**src/rtl/fetch_queue_pkg.sv**
```systemverilog
// Shared types for the fetch queue: entry layout, control states and word widths.
package fetch_queue_pkg;

    localparam int INSNBITS_SIZE = 32;
    localparam int GPR_SIZE      = 64;
    localparam int FQ_DEPTH      = 8;

    typedef struct packed {
        logic [INSNBITS_SIZE-1:0] insnbits;
        logic [GPR_SIZE-1:0]      pc;
    } fq_entry_t;

    typedef enum logic [1:0] {
        FQ_RUN,
        FQ_DRAIN,
        FQ_HALTED
    } fq_state_t;

endpackage

```
**src/rtl/fetch_queue_if.sv**
```systemverilog
// Fetch-side and dispatch-side handshake bundle of the fetch queue.
interface fetch_queue_if #(
    parameter int DEPTH = 8
) ();
    import fetch_queue_pkg::*;

    localparam int CNT_W = $clog2(DEPTH) + 1;

    logic                     in_f_done;
    logic [INSNBITS_SIZE-1:0] in_f_insnbits;
    logic [GPR_SIZE-1:0]      in_f_pc;
    logic                     out_f_ready;
    logic                     in_rob_mispredict;
    logic                     out_d_done;
    logic [INSNBITS_SIZE-1:0] out_d_insnbits;
    logic [GPR_SIZE-1:0]      out_d_pc;
    logic                     in_d_ready;
    logic [CNT_W-1:0]         out_count;
    logic                     out_halted;

    // The master side is the pipeline around the queue (fetch, dispatch, ROB).
    modport master (
        output in_f_done, in_f_insnbits, in_f_pc, in_rob_mispredict, in_d_ready,
        input  out_f_ready, out_d_done, out_d_insnbits, out_d_pc, out_count, out_halted
    );

    modport slave (
        input  in_f_done, in_f_insnbits, in_f_pc, in_rob_mispredict, in_d_ready,
        output out_f_ready, out_d_done, out_d_insnbits, out_d_pc, out_count, out_halted
    );

endinterface

```
**src/rtl/fq_storage.sv**
```systemverilog
// Entry array for the fetch queue: one synchronous write port, one asynchronous read port.
module fq_storage
    import fetch_queue_pkg::*;
#(
    parameter int DEPTH = 8
) (
    input  logic                     clk,
    input  logic                     we,
    input  logic [$clog2(DEPTH)-1:0] waddr,
    input  fq_entry_t                wdata,
    input  logic [$clog2(DEPTH)-1:0] raddr,
    output fq_entry_t                rdata
);

    // No reset: the controller's occupancy count decides which entries are meaningful.
    fq_entry_t mem [DEPTH];

    always_ff @(posedge clk) begin
        if (we) begin
            mem[waddr] <= wdata;
        end
    end

    assign rdata = mem[raddr];

endmodule

```
**src/rtl/fetch_queue.sv**
```systemverilog
// Instruction buffer between fetch and dispatch with ROB flush and end-of-program drain/halt.
module fetch_queue
    import fetch_queue_pkg::*;
#(
    parameter int DEPTH = 8
) (
    input logic        in_clk,
    input logic        in_rst_n,
    fetch_queue_if.slave bus
);

    localparam int PTR_W = $clog2(DEPTH);
    localparam int CNT_W = $clog2(DEPTH) + 1;

    logic [PTR_W-1:0] head;
    logic [PTR_W-1:0] tail;
    logic [CNT_W-1:0] count;
    fq_state_t        state;

    logic      f_ready;
    logic      d_valid;
    logic      accept;
    logic      push;
    logic      pop;
    logic      end_marker;
    fq_entry_t wdata;
    fq_entry_t rdata;

    assign f_ready    = (count != CNT_W'(DEPTH)) && (state == FQ_RUN);
    assign d_valid    = (count != '0);
    assign accept     = bus.in_f_done && f_ready && !bus.in_rob_mispredict;
    assign push       = accept && (bus.in_f_insnbits != '0);
    assign end_marker = accept && (bus.in_f_insnbits == '0);
    assign pop        = d_valid && bus.in_d_ready && !bus.in_rob_mispredict;

    assign wdata.insnbits = bus.in_f_insnbits;
    assign wdata.pc       = bus.in_f_pc;

    fq_storage #(
        .DEPTH (DEPTH)
    ) u_storage (
        .clk   (in_clk),
        .we    (push),
        .waddr (tail),
        .wdata (wdata),
        .raddr (head),
        .rdata (rdata)
    );

    // Pointers, occupancy and the run/drain/halt sequencing; a flush wins over any handshake.
    always_ff @(posedge in_clk or negedge in_rst_n) begin
        if (!in_rst_n) begin
            head  <= '0;
            tail  <= '0;
            count <= '0;
            state <= FQ_RUN;
        end else if (bus.in_rob_mispredict) begin
            head  <= '0;
            tail  <= '0;
            count <= '0;
            state <= FQ_RUN;
        end else begin
            if (push) begin
                tail <= tail + PTR_W'(1);
            end
            if (pop) begin
                head <= head + PTR_W'(1);
            end
            case ({push, pop})
                2'b10:   count <= count + CNT_W'(1);
                2'b01:   count <= count - CNT_W'(1);
                default: count <= count;
            endcase
            case (state)
                FQ_RUN: begin
                    if (end_marker) begin
                        state <= FQ_DRAIN;
                    end
                end
                FQ_DRAIN: begin
                    if ((count == '0) || ((count == CNT_W'(1)) && pop)) begin
                        state <= FQ_HALTED;
                    end
                end
                FQ_HALTED: state <= FQ_HALTED;
                default:   state <= FQ_RUN;
            endcase
        end
    end

    assign bus.out_f_ready    = f_ready;
    assign bus.out_d_done     = d_valid;
    assign bus.out_d_insnbits = d_valid ? rdata.insnbits : '0;
    assign bus.out_d_pc       = d_valid ? rdata.pc : '0;
    assign bus.out_count      = count;
    assign bus.out_halted     = (state == FQ_HALTED);

endmodule

```
**src/flat_wrapper.sv**
```systemverilog
// flat-port wrapper written by rule: the top's interface ports become plain ports
module fetch_queue_flat import fetch_queue_pkg::*;
#(
    parameter int DEPTH = 8
)
  (in_clk, in_rst_n, bus_in_f_done, bus_in_f_insnbits, bus_in_f_pc, bus_in_rob_mispredict, bus_in_d_ready, bus_out_f_ready, bus_out_d_done, bus_out_d_insnbits, bus_out_d_pc, bus_out_count, bus_out_halted);
  fetch_queue_if #(.DEPTH(DEPTH)) bus_i ();
  input logic in_clk;
  input logic in_rst_n;
  input wire logic [$bits(bus_i.in_f_done)-1:0] bus_in_f_done;
  input wire logic [$bits(bus_i.in_f_insnbits)-1:0] bus_in_f_insnbits;
  input wire logic [$bits(bus_i.in_f_pc)-1:0] bus_in_f_pc;
  input wire logic [$bits(bus_i.in_rob_mispredict)-1:0] bus_in_rob_mispredict;
  input wire logic [$bits(bus_i.in_d_ready)-1:0] bus_in_d_ready;
  output wire logic [$bits(bus_i.out_f_ready)-1:0] bus_out_f_ready;
  output wire logic [$bits(bus_i.out_d_done)-1:0] bus_out_d_done;
  output wire logic [$bits(bus_i.out_d_insnbits)-1:0] bus_out_d_insnbits;
  output wire logic [$bits(bus_i.out_d_pc)-1:0] bus_out_d_pc;
  output wire logic [$bits(bus_i.out_count)-1:0] bus_out_count;
  output wire logic [$bits(bus_i.out_halted)-1:0] bus_out_halted;
  assign bus_i.in_f_done = bus_in_f_done;
  assign bus_i.in_f_insnbits = bus_in_f_insnbits;
  assign bus_i.in_f_pc = bus_in_f_pc;
  assign bus_i.in_rob_mispredict = bus_in_rob_mispredict;
  assign bus_i.in_d_ready = bus_in_d_ready;
  assign bus_out_f_ready = bus_i.out_f_ready;
  assign bus_out_d_done = bus_i.out_d_done;
  assign bus_out_d_insnbits = bus_i.out_d_insnbits;
  assign bus_out_d_pc = bus_i.out_d_pc;
  assign bus_out_count = bus_i.out_count;
  assign bus_out_halted = bus_i.out_halted;
  fetch_queue #(.DEPTH(DEPTH)) u_core (.in_clk(in_clk), .in_rst_n(in_rst_n), .bus(bus_i));
endmodule
```
**config.mk**
```make
export PLATFORM = ihp-sg13g2
export DESIGN_NAME = fetch_queue_flat
export DESIGN_NICKNAME = d
export VERILOG_FILES = /design/src/rtl/fetch_queue_pkg.sv /design/src/rtl/fetch_queue_if.sv /design/src/rtl/fq_storage.sv /design/src/rtl/fetch_queue.sv /design/src/flat_wrapper.sv
export SDC_FILE = /design/constraint.sdc
export NUM_CORES = 1
export LEC_CHECK = 0
export ABC_AREA = 1
export ABC_CLOCK_PERIOD_IN_PS = 2900
export BUFFER_PORTS_ARGS = -buffer_cell sg13g2_buf_2
export CELL_PAD_IN_SITES_DETAIL_PLACEMENT = 0
export CELL_PAD_IN_SITES_GLOBAL_PLACEMENT = 1
export CORE_MARGIN = 22
export CORE_UTILIZATION = 34
export CTS_CLUSTER_SIZE = 8
export DETAILED_ROUTE_END_ITERATION = 12
export PLACE_DENSITY = 0.6
export SETUP_SLACK_MARGIN = 0.15
export SLEW_MARGIN = 25
export SYNTH_ARGS = -nofsm -noshare
export SYNTH_HDL_FRONTEND = slang
export SYNTH_SLANG_ARGS = --single-unit
```
**constraint.sdc**
```tcl
create_clock -name in_clk -period 2.9 [get_ports in_clk]
set_clock_uncertainty 0.05 [all_clocks]
set_input_delay 0.435 -clock in_clk [delete_from_list [all_inputs] [get_ports in_clk]]
set_output_delay 0.435 -clock in_clk [all_outputs]
set_load 0.01 [all_outputs]
```
**ihp-sg13g2_excerpts/config.mk**
```make
# Some lines of ihp-sg13g2/config.mk
# The design's config.mk overrides what is set with ?=.
export DONT_USE_CELLS += \
sg13g2_lgcp_1 \
sg13g2_sighold \
sg13g2_slgcp_1 \
sg13g2_dfrbp_2
export IO_PLACER_V ?= Metal2
export IO_PLACER_H ?= Metal3
export MIN_ROUTING_LAYER    ?= Metal2
export MAX_ROUTING_LAYER    ?= Metal5
```
**ihp-sg13g2_excerpts/tech.lef**
```lef
# Some lines of ihp-sg13g2/lef/sg13g2_tech.lef
LAYER Metal1
  TYPE ROUTING ;
  DIRECTION HORIZONTAL ;
  PITCH 0.42 ;
  WIDTH 0.16 ;
END Metal1
LAYER Metal2
  TYPE ROUTING ;
  DIRECTION VERTICAL ;
  PITCH 0.48 ;
  WIDTH 0.20 ;
END Metal2
LAYER Metal3
  TYPE ROUTING ;
  DIRECTION HORIZONTAL ;
  PITCH 0.42 ;
  WIDTH 0.20 ;
END Metal3
LAYER Metal4
  TYPE ROUTING ;
  DIRECTION VERTICAL ;
  PITCH 0.48 ;
  WIDTH 0.20 ;
END Metal4
LAYER Metal5
  TYPE ROUTING ;
  DIRECTION HORIZONTAL ;
  PITCH 0.42 ;
  WIDTH 0.20 ;
END Metal5
# Some lines of ihp-sg13g2/lef/sg13g2_stdcell.lef
SITE CoreSite
  CLASS CORE ;
  SIZE 0.48 BY 3.78 ;
END CoreSite
```
**ihp-sg13g2_excerpts/setRC.tcl**
```tcl
# Some lines of ihp-sg13g2/setRC.tcl
# Resistance in kohm and capacitance in pF, per um of wire. Final timing uses extracted values instead.
set_layer_rc -layer Metal2 -resistance 2.53519E-03 -capacitance 1.69121E-04
set_layer_rc -layer Metal3 -resistance 1.54329E-03 -capacitance 1.82832E-04
set_layer_rc -layer Metal4 -resistance 6.31424E-04 -capacitance 1.66454E-04
set_layer_rc -layer Metal5 -resistance 6.84051E-04 -capacitance 8.57431E-05
set_wire_rc -signal -resistance 2.07259E-03 -capacitance 1.73072E-04
set_wire_rc -clock -resistance 2.48603E-03 -capacitance 1.44812E-04
```
**ihp-sg13g2_excerpts/cells.lib**
```liberty
/* Parts of the Liberty data used for synthesis and timing (excerpt, values as in the source). It
   holds, for a selection of cell families, the type with the most instances after synthesis of the
   first run. Some cells of the worst setup path after synthesis of the first run are included. Some
   of that path's arcs have their delay table, with only the index points near the path's slews and
   loads. The other tables are samples, cut to their first index points. Other cells, attributes and
   tables are omitted. */
/* ihp-sg13g2/lib/sg13g2_stdcell_typ_1p20V_25C.lib */
library (sg13g2_stdcell_typ_1p20V_25C) {
  delay_model : table_lookup;
  capacitive_load_unit (1,pf);
  leakage_power_unit : "1pW";
  time_unit : "1ns";
  voltage_unit : "1V";
  input_threshold_pct_fall : 50;
  input_threshold_pct_rise : 50;
  nom_temperature : 25;
  nom_voltage : 1.2;
  output_threshold_pct_fall : 50;
  output_threshold_pct_rise : 50;
  slew_lower_threshold_pct_fall : 20;
  slew_lower_threshold_pct_rise : 20;
  slew_upper_threshold_pct_fall : 80;
  slew_upper_threshold_pct_rise : 80;
  operating_conditions (sg13g2_stdcell_typ_1p20V_25C) {
    process : 1;
    temperature : 25;
    voltage : 1.2;
  }
  lu_table_template (TIMING_DELAY_7x7ds1) {
    variable_1 : input_net_transition;
    variable_2 : total_output_net_capacitance;
  }
  power_lut_template (passive_POWER_7x1ds1) {
    variable_1 : input_transition_time;
  }
  cell (sg13g2_a21oi_1) {
    area : 9.072;
    cell_leakage_power : 114.477;
    pin (Y) {
      direction : "output";
      function : "!((A1*A2)+B1)";
    }
    pin (A1) {
      direction : "input";
      capacitance : 0.00301392;
    }
    pin (A2) {
      direction : "input";
      capacitance : 0.00304949;
    }
    pin (B1) {
      direction : "input";
      capacitance : 0.00287829;
    }
  }
  cell (sg13g2_buf_16) {
    area : 45.36;
    pin (X) {
      direction : "output";
      function : "A";
      timing () {
        related_pin : "A";
        timing_sense : positive_unate;
        timing_type : combinational;
        cell_fall (TIMING_DELAY_7x7ds1) {
          index_1 ("0.0186, 0.0966, 0.174");
          index_2 ("0.001, 0.3744");
          values ( \
            "0.0631229, 0.12956", \
            "0.100157, 0.167888", \
            "0.124746, 0.194519" \
          );
        }
      }
    }
    pin (A) {
      direction : "input";
      capacitance : 0.0170499;
    }
  }
  cell (sg13g2_dfrbpq_1) {
    area : 48.9888;
    cell_leakage_power : 510.516;
    pin (Q) {
      direction : "output";
      function : "IQ";
    }
    pin (CLK) {
      direction : "input";
      capacitance : 0.00276968;
      internal_power () {
        rise_power (passive_POWER_7x1ds1) {
          index_1 ("0.0186, 0.0966, 0.174");
          values ( \
            "0.0110468, 0.0106605, 0.0106869" \
          );
        }
      }
    }
    pin (D) {
      direction : "input";
      capacitance : 0.00141962;
    }
    pin (RESET_B) {
      direction : "input";
      capacitance : 0.00508666;
    }
    ff (IQ,IQN) {
      clear : "RESET_B'";
      clocked_on : "CLK";
      next_state : "D";
    }
  }
  cell (sg13g2_inv_1) {
    area : 5.4432;
    cell_leakage_power : 63.0032;
    pin (Y) {
      direction : "output";
      function : "!(A)";
    }
    pin (A) {
      direction : "input";
      capacitance : 0.00286745;
    }
  }
  cell (sg13g2_inv_2) {
    area : 7.2576;
    pin (Y) {
      direction : "output";
      function : "!(A)";
      timing () {
        related_pin : "A";
        timing_sense : negative_unate;
        timing_type : combinational;
        cell_fall (TIMING_DELAY_7x7ds1) {
          index_1 ("0.0966, 0.174");
          index_2 ("0.001, 0.0468");
          values ( \
            "0.0342181, 0.117249", \
            "0.0429622, 0.15119" \
          );
        }
      }
    }
    pin (A) {
      direction : "input";
      capacitance : 0.00567488;
    }
  }
  cell (sg13g2_nand2_1) {
    area : 7.2576;
    cell_leakage_power : 81.2456;
    pin (Y) {
      direction : "output";
      function : "!(A*B)";
    }
    pin (A) {
      direction : "input";
      capacitance : 0.00288593;
    }
    pin (B) {
      direction : "input";
      capacitance : 0.00297812;
    }
  }
  cell (sg13g2_nand2_2) {
    area : 10.8864;
    pin (Y) {
      direction : "output";
      function : "!(A*B)";
      timing () {
        related_pin : "A";
        timing_sense : negative_unate;
        timing_type : combinational;
        cell_fall (TIMING_DELAY_7x7ds1) {
          index_1 ("0.0186, 0.0966, 0.174");
          index_2 ("0.001, 0.0468");
          values ( \
            "0.027759, 0.128487", \
            "0.0486642, 0.169885", \
            "0.0604594, 0.205843" \
          );
        }
      }
    }
    pin (A) {
      direction : "input";
      capacitance : 0.00559162;
    }
    pin (B) {
      direction : "input";
      capacitance : 0.00571313;
    }
  }
  cell (sg13g2_nor2_2) {
    area : 10.8864;
    pin (Y) {
      direction : "output";
      function : "!(A+B)";
      timing () {
        related_pin : "A";
        timing_sense : negative_unate;
        timing_type : combinational;
        cell_rise (TIMING_DELAY_7x7ds1) {
          index_1 ("0.0186, 0.0966");
          index_2 ("0.001, 0.0234");
          values ( \
            "0.0393946, 0.106203", \
            "0.0627281, 0.136898" \
          );
        }
      }
    }
    pin (A) {
      direction : "input";
      capacitance : 0.00580332;
    }
    pin (B) {
      direction : "input";
      capacitance : 0.00560432;
    }
  }
  cell (sg13g2_nor2b_2) {
    area : 12.7008;
    pin (Y) {
      direction : "output";
      function : "!(A+!B_N)";
      timing () {
        related_pin : "A";
        timing_sense : negative_unate;
        timing_type : combinational;
        cell_rise (TIMING_DELAY_7x7ds1) {
          index_1 ("0.0186, 0.0966, 0.174");
          index_2 ("0.001, 0.0468");
          values ( \
            "0.0307219, 0.166918", \
            "0.0513053, 0.202243", \
            "0.0617032, 0.235822" \
          );
        }
      }
    }
    pin (A) {
      direction : "input";
      capacitance : 0.00567165;
    }
    pin (B_N) {
      direction : "input";
      capacitance : 0.00268047;
    }
  }
  cell (sg13g2_o21ai_1) {
    area : 9.072;
    cell_leakage_power : 126.64;
    pin (Y) {
      direction : "output";
      function : "!((A1+A2)*B1)";
      timing () {
        related_pin : "A2";
        timing_sense : negative_unate;
        timing_type : combinational;
        cell_rise (TIMING_DELAY_7x7ds1) {
          index_1 ("0.0186, 0.0966");
          index_2 ("0.001, 0.0234, 0.039");
          values ( \
            "0.0584838, 0.216364, 0.323736", \
            "0.0878974, 0.251992, 0.359716" \
          );
        }
      }
    }
    pin (A1) {
      direction : "input";
      capacitance : 0.00337155;
    }
    pin (A2) {
      direction : "input";
      capacitance : 0.0033406;
    }
    pin (B1) {
      direction : "input";
      capacitance : 0.00320963;
    }
  }
}
```
=== The excerpt's cells in the synthesized netlist of the first run ===
{| class="wikitable"
|+ Instances and area
! cell type !! count !! area of all instances (um^2)
|-
| o21ai_1 || 962 || 8,727.3
|-
| dfrbpq_1 || 780 || 38,211.3
|-
| nand2_1 || 724 || 5,254.5
|-
| a21oi_1 || 365 || 3,311.3
|-
| inv_1 || 331 || 1,801.7
|-
| nand2_2 || 89 || 968.9
|-
| buf_16 || 21 || 952.6
|-
| nor2_2 || 9 || 98.0
|-
| inv_2 || 5 || 36.3
|-
| nor2b_2 || 1 || 12.7
|-
| other types (20) || 907 || 10,629.4
|-
| all cells || 4,194 || 70,003.8
|}

=== Slew, load and delay along the worst setup path after synthesis of the first run ===
No wires, ideal clock.

* Path type: input port to flip-flop
* Input arrival: 0.4350 ns

{| class="wikitable"
|+ Arc by arc
! cell type !! arc !! transitions !! slew at the input (ns) !! load (pF) !! cell delay (ns) !! arrival at the output (ns)
|-
| buf_16 || A -> X || fall -> fall || 0.0000 || 0.0414 || 0.0614 || 0.4964
|-
| nor3_2 || A -> Y || fall -> rise || 0.0231 || 0.0091 || 0.1074 || 0.6038
|-
| inv_2 || A -> Y || rise -> fall || 0.0980 || 0.0091 || 0.0492 || 0.6530
|-
| nor2_2 || A -> Y || fall -> rise || 0.0336 || 0.0060 || 0.0590 || 0.7120
|-
| nand2_2 || B -> Y || rise -> fall || 0.0464 || 0.0084 || 0.0589 || 0.7709
|-
| buf_8 || A -> X || fall -> fall || 0.0398 || 0.0278 || 0.0826 || 0.8536
|-
| nor2b_2 || A -> Y || fall -> rise || 0.0266 || 0.0087 || 0.0560 || 0.9096
|-
| buf_8 || A -> X || rise -> rise || 0.0551 || 0.0205 || 0.0812 || 0.9908
|-
| nand2_2 || A -> Y || rise -> fall || 0.0254 || 0.0140 || 0.0587 || 1.0496
|-
| inv_4 || A -> Y || fall -> rise || 0.0560 || 0.0087 || 0.0303 || 1.0799
|-
| nand2_2 || A -> Y || rise -> fall || 0.0233 || 0.0084 || 0.0456 || 1.1254
|-
| buf_8 || A -> X || fall -> fall || 0.0392 || 0.0406 || 0.0868 || 1.2123
|-
| buf_16 || A -> X || fall -> fall || 0.0313 || 0.1676 || 0.0989 || 1.3112
|-
| buf_16 || A -> X || fall -> fall || 0.0472 || 0.0315 || 0.0822 || 1.3933
|-
| o21ai_1 || A2 -> Y || fall -> rise || 0.0228 || 0.0014 || 0.0630 || 1.4563
|}

* Data arrival time: 1.4563 ns
* Required time: 2.7225 ns
* Path slack: 1.2662 ns

==> results of run 1 <==
==> worst register-to-register path, delay by kind of cell, from the launching register on <==
| family | cells | stage delay [ps] |
|---|---|---|
| simple gates | 8 | 770 |
| flops | 1 | 300 |
| buf+inv | 6 | 540 |
| compound gates | 1 | 130 |
==> power breakdown <==
group | total (uW) | switching [uW] | internal [uW]
combinational | 5300 | 3300 | 2000
clock | 9840 | 3380 | 6450
sequential | 17500 | 560 | 16900
total | 32600 | 7240 | 25400
==> cell usage in the layout (no fill, tap or decap), drive strengths merged <==
| cell | n |
|---|---|
| nand4 | 1 |
| nor2b | 2 |
| dfrbpq | 780 |
| nand2b | 229 |
| nor3 | 9 |
| a21o | 95 |
| a22oi | 32 |
| a21oi | 365 |
| o21ai | 962 |
| inv | 352 |
| mux2 | 61 |
| nand3 | 103 |
| nand2 | 813 |
| buf | 882 |
| xnor2 | 1 |
| nor2 | 61 |
| xor2 | 1 |
| tiehi | 768 |
| and3 | 1 |
==> Yosys cell counts <==
library cell  count
a21o_1           95
a21oi_1         365
a22oi_1          32
and3_1            1
buf_1           101
buf_16           21
buf_2            49
buf_4            65
buf_8            90
dfrbpq_1        780
inv_1           331
inv_2             5
inv_4            14
inv_8             1
mux2_1           61
nand2_1         724
nand2_2          89
nand2b_1        229
nand3_1         103
nand4_1           1
nor2_1           52
nor2_2            9
nor2b_1           1
nor2b_2           1
nor3_1            7
nor3_2            2
o21ai_1         962
tiehi             1
xnor2_1           1
xor2_1            1
==> metal layers <==
metal   up-vias  wire (um)
Metal2    13410      80330
Metal4        4       1404
Metal3      180      69190
Metal1    16350          -
Metal5        -          8
==> worst max-delay path by stage <==
stage                     startpoint                          end  slack (ps)  cells past startpoint
2_1_floorplan  bus_in_rob_mispredict  u_core.u_storage.mem[3][10]        1270                     15
3_3_place_gp   bus_in_f_insnbits[31]  u_core.u_storage.mem[6][89]         390                     14
3_5_place_dp   bus_in_f_insnbits[31]  u_core.u_storage.mem[6][32]         400                     15
4_1_cts               u_core.head[0]             bus_out_d_pc[22]         150                      9
5_1_grt               u_core.head[2]             bus_out_d_pc[62]          90                     10
6_report              u_core.head[2]             bus_out_d_pc[55]         370                     10
==> area by class of cell <==
class	instances	area [um2]
sequential	780	38210
timing repair buffer	753	6389
clock inverter	1	10.89
multi-input combinational	2736	24590
fill	12890	121400
clock buffer	129	5851
tie	768	5574
inverter	351	2009
==> cell families (layout without fill, tap and decap cells) <==
family | after synthesis | in the layout
AOI/OAI and AO/OA | 1454 | 1454
xor gates and xnor gates | 2 | 2
buffers and inverters | 677 | 1234
DFF | 780 | 780
muxes | 61 | 61
other | 1 | 768
and+or+nand+nor | 1219 | 1219
==> flip-flops by register name, indices dropped and copies added, names as in the netlist <==
name                  cells
u_core.bus.out_count      4
u_core.state              2
u_core.tail               3
u_core.u_storage.mem    768
u_core.head               3
==> through the flow <==
stage          hold slack [ps]  std cells  total power [uW]
2_1_floorplan            214.6       4961             20700
3_3_place_gp             224.5       5388             23040
3_5_place_dp             228.6       5388             23070
4_1_cts                  149.5       5518             32960
5_1_grt                  162.5       5518             34120
6_report                 233.8       5518             32620
==> repair_timing <==
action                                  CTS  global route
endpoints found under the setup margin   15            52
pin swaps                                 0             0
gates resized for setup                   3            12
hold endpoints to repair                  0             0
==> impl_metrics.toml, run 1 <==
[status]
outcome = "finished with violations"
violations = "max-fanout violations"

[hold_path]
hold_depth = 2
hold_path.class = "flop to flop"
hold_end = "u_core.u_storage.mem[5][73]"
hp-start = "u_core.u_storage.mem[5][73]"

[global_routing]
busiest_layer = "Metal2"
grt_max_degree = 17
metal3_usage = 0.1316
antenna_found_initial = 0
track_usage = 0.07747
grt_util_metal2 = 0.1827
grt_pass1_wl_um = 225100
use_metal4 = 0.00003330
grt_overflow_total = 0
first_global_vias = 31280

[finish]
insertedDiodeCount = 0
nets = 5606
syn_to_final_growth_pct = 18.04
stdcell_area_mm2 = 0.08263
final_util = 0.4050
drive_gt1_frac = 0.1006

[clock_tree]
insertion_delay_ps = 360
cts_root_buffer = "buf_16"
cts.sinks = 780
cts_setup_buffers = 0
postCtsHoldBufs = 0
cts_buffers = 115
clk_pin_slew_ps = 30
clockBufferDepth = 3
cts.htree.levels = 4
cts_tree = "done"

[drt]
drt_pass1_iterations = 5
dr.first_iter.drc_count = 1007
drt-total-wl_um = 150900
avgRoutedWirePerCell_um = 27.35
drc = 0
drtAntennaViolNets = 0
via_count = 29940
vias_per_cell = 5.427

[floorplan]
die_x_um = 497.8
taps = 0
die_area_mm2 = 0.2478
io_pins = 204
coreArea_mm2 = 0.2040
start_util = 0.3431
std_cell_rows = 119
die_y_um = 497.8

[placed_design]
gp_congestion = 0.4944
placed_cell_area_mm2 = 0.07673
io_buffers = 203
dp.final_hpwl_um = 114400
place_ws_ps = 400.5

[worst_setup_path]
crit_family = "buffers and inverters"
critPathKind = "flop to output pin"
cp_slowest_cell = "dfrbpq_2"
crit_chain = "inv_1 -> buf_8 -> buf_1 -> buf_1 -> buf_1 -> a21oi_1 -> o21ai_1 -> a21o_1 -> a21oi_1 -> buf_2"
timing.rr.end = "u_core.u_storage.mem[3][19]"
crit_arrival_ps = 2040
reg2reg_from = "u_core.bus.out_count[2]"
critPathLaunchType = "flop"
required_ps = 2410
crit_path_max_fanout = 8
reg2reg_slack_ps = 970
slowest_delay_ps = 260
cp-end-kind = "output pin"
reg2reg_depth = 15
cpMostUsedCell = "buf_1"
cp_num_buf_inv = 6

[synthesis]
synth-simple-area-share = 0.1407
synth_top_area_cell = "dfrbpq_1"
synth_top_area_share = 0.5458
ys_warn_count = 1
synth_seq_cells = 780
synth_comb_area_leader = "compound AO/OA/AOI/OAI gates"
synthDistinctLibCells = 30
netlist_instances = 4194
synth_compound_area_frac = 0.1942
ys_seq_area_frac = 0.5458
synthMuxAreaShare = 0.01581
syn_area_mm2 = 0.07000
synthTopCellsByArea = "dfrbpq_1 (55%), o21ai_1 (12%), nand2_1 (7.5%)"
avgSynthCellArea_um2 = 16.69
synthXorXnorAreaFrac = 0.0004147

[pwr]
power.density_mw_per_mm2 = 394.8
ir_worst_vdd_uv = 13740
p_leak_uw = 7.941

[timing]
final-setup-viol-count = 0
slew_viol_final = 0
fin_tns_setup_ps = 0
worstMarginPinSlew_ps = 422.9
rsz0062_at_grt = "true"
period_needed_ps = 2527
relSlewSlack = 0.8313
max_freq_mhz = 395.8
hold_violations = 0
fin_crit_sh = 0.8713
finalWorstSetupSlack_ps = 373.3
drv_fanout = 1

[job]
maxCapViolations = 0
Note: power is estimated with default switching activity, not from simulation.
==> inputs of run 2 (changes only) <==
- RECOVER_POWER: unset -> 100
==> impl_metrics.toml, run 2 (synthesis gave the netlist of run 1 again) <==
[clock_tree]
cts_buffers = 115
cts_root_buffer = "buf_16"
clockBufferDepth = 3
insertion_delay_ps = 360
postCtsHoldBufs = 0
cts.sinks = 780
cts_tree = "done"
cts_setup_buffers = 0
cts.htree.levels = 4
clk_pin_slew_ps = 30

[global_routing]
track_usage = 0.07747
grt_overflow_total = 0
grt_pass1_wl_um = 225100
antenna_found_initial = 0
grt_max_degree = 17
first_global_vias = 31280

[placed_design]
dp.final_hpwl_um = 114400
gp_congestion = 0.4944
io_buffers = 203
placed_cell_area_mm2 = 0.07673

[pwr]
p_comb_frac = 0.158
power.density_mw_per_mm2 = 395.6
sw_frac_of_total = 0.2227
p_sw_uw = 7225
ir_worst_vdd_uv = 13740
p_leak_uw = 7.954
p_int_uw = 25210
p_seq_frac = 0.539
clkPwrFrac = 0.303

[floorplan]
die_y_um = 497.8
die_area_mm2 = 0.2478
std_cell_rows = 119
coreArea_mm2 = 0.2040
start_util = 0.3431
taps = 0
io_pins = 204
die_x_um = 497.8

[finish]
nets = 5606
multi_input_area_mm2 = 0.02453
insertedDiodeCount = 0
largest_register_ffs = 768
drive_gt1_frac = 0.06887
top_register = "u_core.u_storage.mem"
syn_to_final_growth_pct = 17.15
final_common_cell = "o21ai_1"
fill_cells = 12960
regArea_mm2 = 0.03821
stdcell_area_mm2 = 0.08201
final_cell_mix = "o21ai_1 (962), dfrbpq_1 (779), tiehi (768)"

[timing]
drv_fanout = 1
hold_violations = 0
period_needed_ps = 2571
max_freq_mhz = 388.9
fin_tns_setup_ps = 0
relSlewSlack = 0.7716
final-setup-viol-count = 0
slew_viol_final = 0
worstMarginPinSlew_ps = 572.8
rsz0062_at_grt = "true"
fin_crit_sh = 0.8866

[drt]
via_count = 29980
drtAntennaViolNets = 0
drt-total-wl_um = 150900
routed-wl-metal4_um = 963
avgRoutedWirePerCell_um = 27.35
vias_per_cell = 5.433
drt_pass1_iterations = 5
wl_metal2_um = 80660
drc = 0
dr.first_iter.drc_count = 1027
wl_metal3_um = 69260

[worst_setup_path]
crit_path_max_fanout = 8
cp-end-kind = "output pin"
critPathLaunchType = "flop"
crit_arrival_ps = 2090
critPathKind = "flop to output pin"
required_ps = 2410

[job]
maxCapViolations = 0

[hold_path]
hold_path.class = "flop to flop"

[status]
outcome = "finished with violations"
violations = "max-fanout violations"
==> run 2: cell types whose count changed in the layout (fill, tap and decap cells not counted), moves of 7 or more <==
| cell | change |
|---|---|
| nand2_2 | -8 |
| buf_4 | -7 |
| buf_2 | -134 |
| buf_8 | -16 |
| nand2_1 | +8 |
| buf_1 | +157 |
==> run 2: critical path, cell delays in order, from the launching register on <==
cell      delay (ps)
dfrbpq_2         280
buf_1            260
buf_2            180
buf_2            150
buf_2            170
buf_2            180
nand2b_1          80
nand3_1           50
a21o_1           110
a21oi_1          130
buf_1            120
==> run 2: repair_timing <==
| action | 4_1_cts | 5_1_grt |
|---|---|---|
| endpoints found under the setup margin | 15 | 52 |
| cloned | 0 | 0 |
| resized for setup | 3 | 12 |
==> run 2: power by group through the flow <==
stage                     Combinational [uW]  Clock (uW)  Sequential [uW]
after floorplan                         3280           0            17400
after global placement                  5430           0            17600
after detailed placement                5450           0            17600
after CTS                               5480        9980            17500
after global routing                    5930       10400            17600
final                                   5110        9840            17500
==> run 2: routing by layer <==
metal   share of wire  global-route usage
Metal3           0.46              0.1316
Metal5       0.000033                   0
Metal4         0.0064          0.00003330
Metal2           0.53              0.1827
==> run 2: final timing paths <==
check,start,to,slack (ps),cells after the start
setup / recovery,u_core.head[2],bus_out_d_pc[48],330,10
hold / removal,u_core.u_storage.mem[5][73],u_core.u_storage.mem[5][73],230,2
setup reg to reg,u_core.bus.out_count[2],u_core.u_storage.mem[3][19],360,15
hold reg to reg,u_core.u_storage.mem[5][73],u_core.u_storage.mem[5][73],230,2
max in group asynchronous,in_rst_n,u_core.tail[1],2090,2
min in group asynchronous,in_rst_n,u_core.head[2],510,1
==> run 2: cell type report <==
| class | instances | area share |
|---|---|---|
| Sequential cell | 780 | 0.4659 |
| Multi-Input combinational cell | 2736 | 0.2991 |
| Tie cell | 768 | 0.06796 |
| Clock inverter | 1 | 0.0001327 |
| Inverter | 351 | 0.02438 |
| Clock buffer | 129 | 0.07135 |
| Timing Repair Buffer | 753 | 0.07113 |
==> run 2: metrics by stage <==
step                cells  hold WS, ps  worst slack (ps)  utilization  total power (uW)
global route         5518        162.5             53.26       0.4019             33920
global placement     5388        224.5             386.9       0.3761             23040
detailed placement   5388        228.6             400.5       0.3761             23070
CTS                  5518        149.5             146.9       0.4048             32960
floorplan            4961        214.6              1266            -             20700
finish               5518        233.1             328.8       0.4019             32440
==> inputs of run 3 (changes only) <==
- ABC_AREA: 1 -> unset
- PLACE_DENSITY: 0.6 -> 0.56
==> impl_metrics.toml, run 3 <==
[pwr]
ir_worst_vdd_uv = 8250
sw_frac_of_total = 0.1959
p_sw_uw = 6171
power.density_mw_per_mm2 = 399.6
p_leak_uw = 7.913
clkPwrFrac = 0.310
p_comb_frac = 0.150
p_seq_frac = 0.540
p_int_uw = 25320

[clock_tree]
clockBufferDepth = 3
postCtsHoldBufs = 0
cts_tree = "done"
cts-resized-gates = 0
insertion_delay_ps = 360
cts_setup_buffers = 0
clk_pin_slew_ps = 20
cts_buffers = 115
cts.sinks = 780
cts_root_buffer = "buf_16"
cts.htree.levels = 4

[global_routing]
first_global_vias = 24040
grt_max_degree = 17
track_usage = 0.07075
grt_overflow_total = 0
grt_pass1_wl_um = 195400
antenna_found_initial = 0

[status]
outcome = "finished with violations"
violations = "max-fanout violations"

[floorplan]
coreArea_mm2 = 0.1972
die_y_um = 490.4
die_area_mm2 = 0.2405
taps = 0
die_x_um = 490.4
start_util = 0.3435
io_pins = 204
std_cell_rows = 117

[worst_setup_path]
critPathLaunchType = "input port"
critPathKind = "input port to flop"
crit_start = "bus_in_f_insnbits[27]"
reg2reg_from = "u_core.bus.out_count[2]"
cp-end-kind = "flop"
crit_family = "buffers and inverters"
cp_num_buf_inv = 8
required_ps = 3090
cp_slowest_cell = "dlygate4sd3_1"
cpMostUsedCell = "buf_1"
crit_chain = "buf_1 -> nor4_1 -> buf_1 -> nand2_1 -> buf_1 -> nor4_1 -> dlygate4sd3_1 -> buf_1 -> nor4_1 -> buf_1 -> buf_1 -> buf_2 -> mux2_1"
crit_path_max_fanout = 8
slowest_delay_ps = 520
crit_arrival_ps = 2830

[timing]
period_needed_ps = 2636
rsz0062_at_grt = "false"
hold_violations = 0
drv_fanout = 1
final-setup-viol-count = 0
relSlewSlack = 0.6941
fin_crit_sh = 0.9091
fin_tns_setup_ps = 0
slew_viol_final = 0
worstMarginPinSlew_ps = 767.0
max_freq_mhz = 379.3

[drt]
drt-total-wl_um = 132900
routed-wl-metal4_um = 594
wl_metal2_um = 69650
drtAntennaViolNets = 0
wl_metal3_um = 62660
vias_per_cell = 5.839
drt_pass1_iterations = 4
via_count = 20790
dr.first_iter.drc_count = 608
drc = 0
avgRoutedWirePerCell_um = 37.32

[finish]
final_util = 0.3997
top_register = "u_core.u_storage.mem"
nets = 3649
largest_register_ffs = 768
drive_gt1_frac = 0.09070
final_common_cell = "dfrbpq_1"
final_cell_mix = "dfrbpq_1 (780), mux2_1 (770), tiehi (768)"
insertedDiodeCount = 0
syn_to_final_growth_pct = 16.36
fill_cells = 11540

[synthesis]
synth_most_common_cell = "dfrbpq_1"
synthTopCellsByArea = "dfrbpq_1 (56%), mux2_1 (21%), mux4_1 (11%)"
avgSynthCellArea_um2 = 28.12
synth_top_area_cell = "dfrbpq_1"
synth_top_area_share = 0.5641
synthTopCellsByCount = "dfrbpq_1 (780), mux2_1 (770), mux4_1 (192)"
synth_flop_cell = "dfrbpq_1"
synth_seq_cells = 780
ys_seq_area_frac = 0.5641
syn_area_mm2 = 0.06774
netlist_instances = 2409
ys_warn_count = 1
synthDistinctLibCells = 34

[hold_path]
hp-start = "bus_in_rob_mispredict"
hold_path.class = "input port to flop"

[placed_design]
gp_congestion = 0.5003
io_buffers = 203
dp.final_hpwl_um = 99390

[job]
maxCapViolations = 0
run 3: cell type report:
type | count | area, um2 | share of cell area
clock inverter | 1 | 10.89 | 0.0001381
multi-input combinational | 1348 | 24710 | 0.3134
timing repair buffer | 531 | 4454 | 0.05651
tie | 768 | 5574 | 0.07071
sequential | 780 | 38210 | 0.4847
inverter | 4 | 21.77 | 0.0002762
clock buffer | 129 | 5851 | 0.07423
run 3: worst paths after layout:
check | endpoint | slack, ps | cells after the start
min in group asynchronous | u_core.head[0] | 360 | 1
worst max register to register | u_core.u_storage.mem[0][63] | 360 | 8
max in group asynchronous | u_core.tail[2] | 2140 | 2
worst max-delay path | u_core.u_storage.mem[5][50] | 260 | 13
worst min-delay path | u_core.state[0] | 230 | 2
worst min register to register | u_core.u_storage.mem[3][35] | 260 | 1
run 3: through the flow:
stage	setup slack, ps	cell area (um2)	total power (uW)	hold WS, ps	std cells
final	263.6	78830	31500	225.2	3561
after detailed placement	425.4	73620	22130	259.2	3431
after global routing	78.65	78830	32720	146.1	3561
after global placement	462.8	73620	22070	257.8	3431
after floorplan	1177	73310	20170	248.5	3176
after CTS	285.5	79480	31970	149.7	3561
run 3: power by group through the flow:
stage	clock, uW	combinational (uW)	sequential [uW]
after floorplan	0	3260	16900
after global placement	0	4990	17100
after detailed placement	0	5000	17100
after CTS	9920	5030	17000
after global routing	10300	5290	17100
final	9770	4730	17000
run 3: layer usage:
metal / global-route usage / vias up / part of all wire
Metal5: 0 / - / 0
Metal4: 0.0003090 / 0 / 0.0045
Metal3: 0.1224 / 118 / 0.47
Metal2: 0.1638 / 9600 / 0.52
Metal1: - / 11080 / -
run 3: kinds of logic (layout without fill, tap and decap cells):
family / count (synthesis) / after routing / share of synthesized area
other: 1 / 768 / 0.0001071
buffers and inverters: 280 / 665 / 0.07052
and+or+nand+nor: 271 / 271 / 0.03517
DFF: 780 / 780 / 0.5641
muxes: 962 / 962 / 0.3142
AOI/OAI and AO/OA: 111 / 111 / 0.01508
xor gates and xnor gates: 4 / 4 / 0.0008571
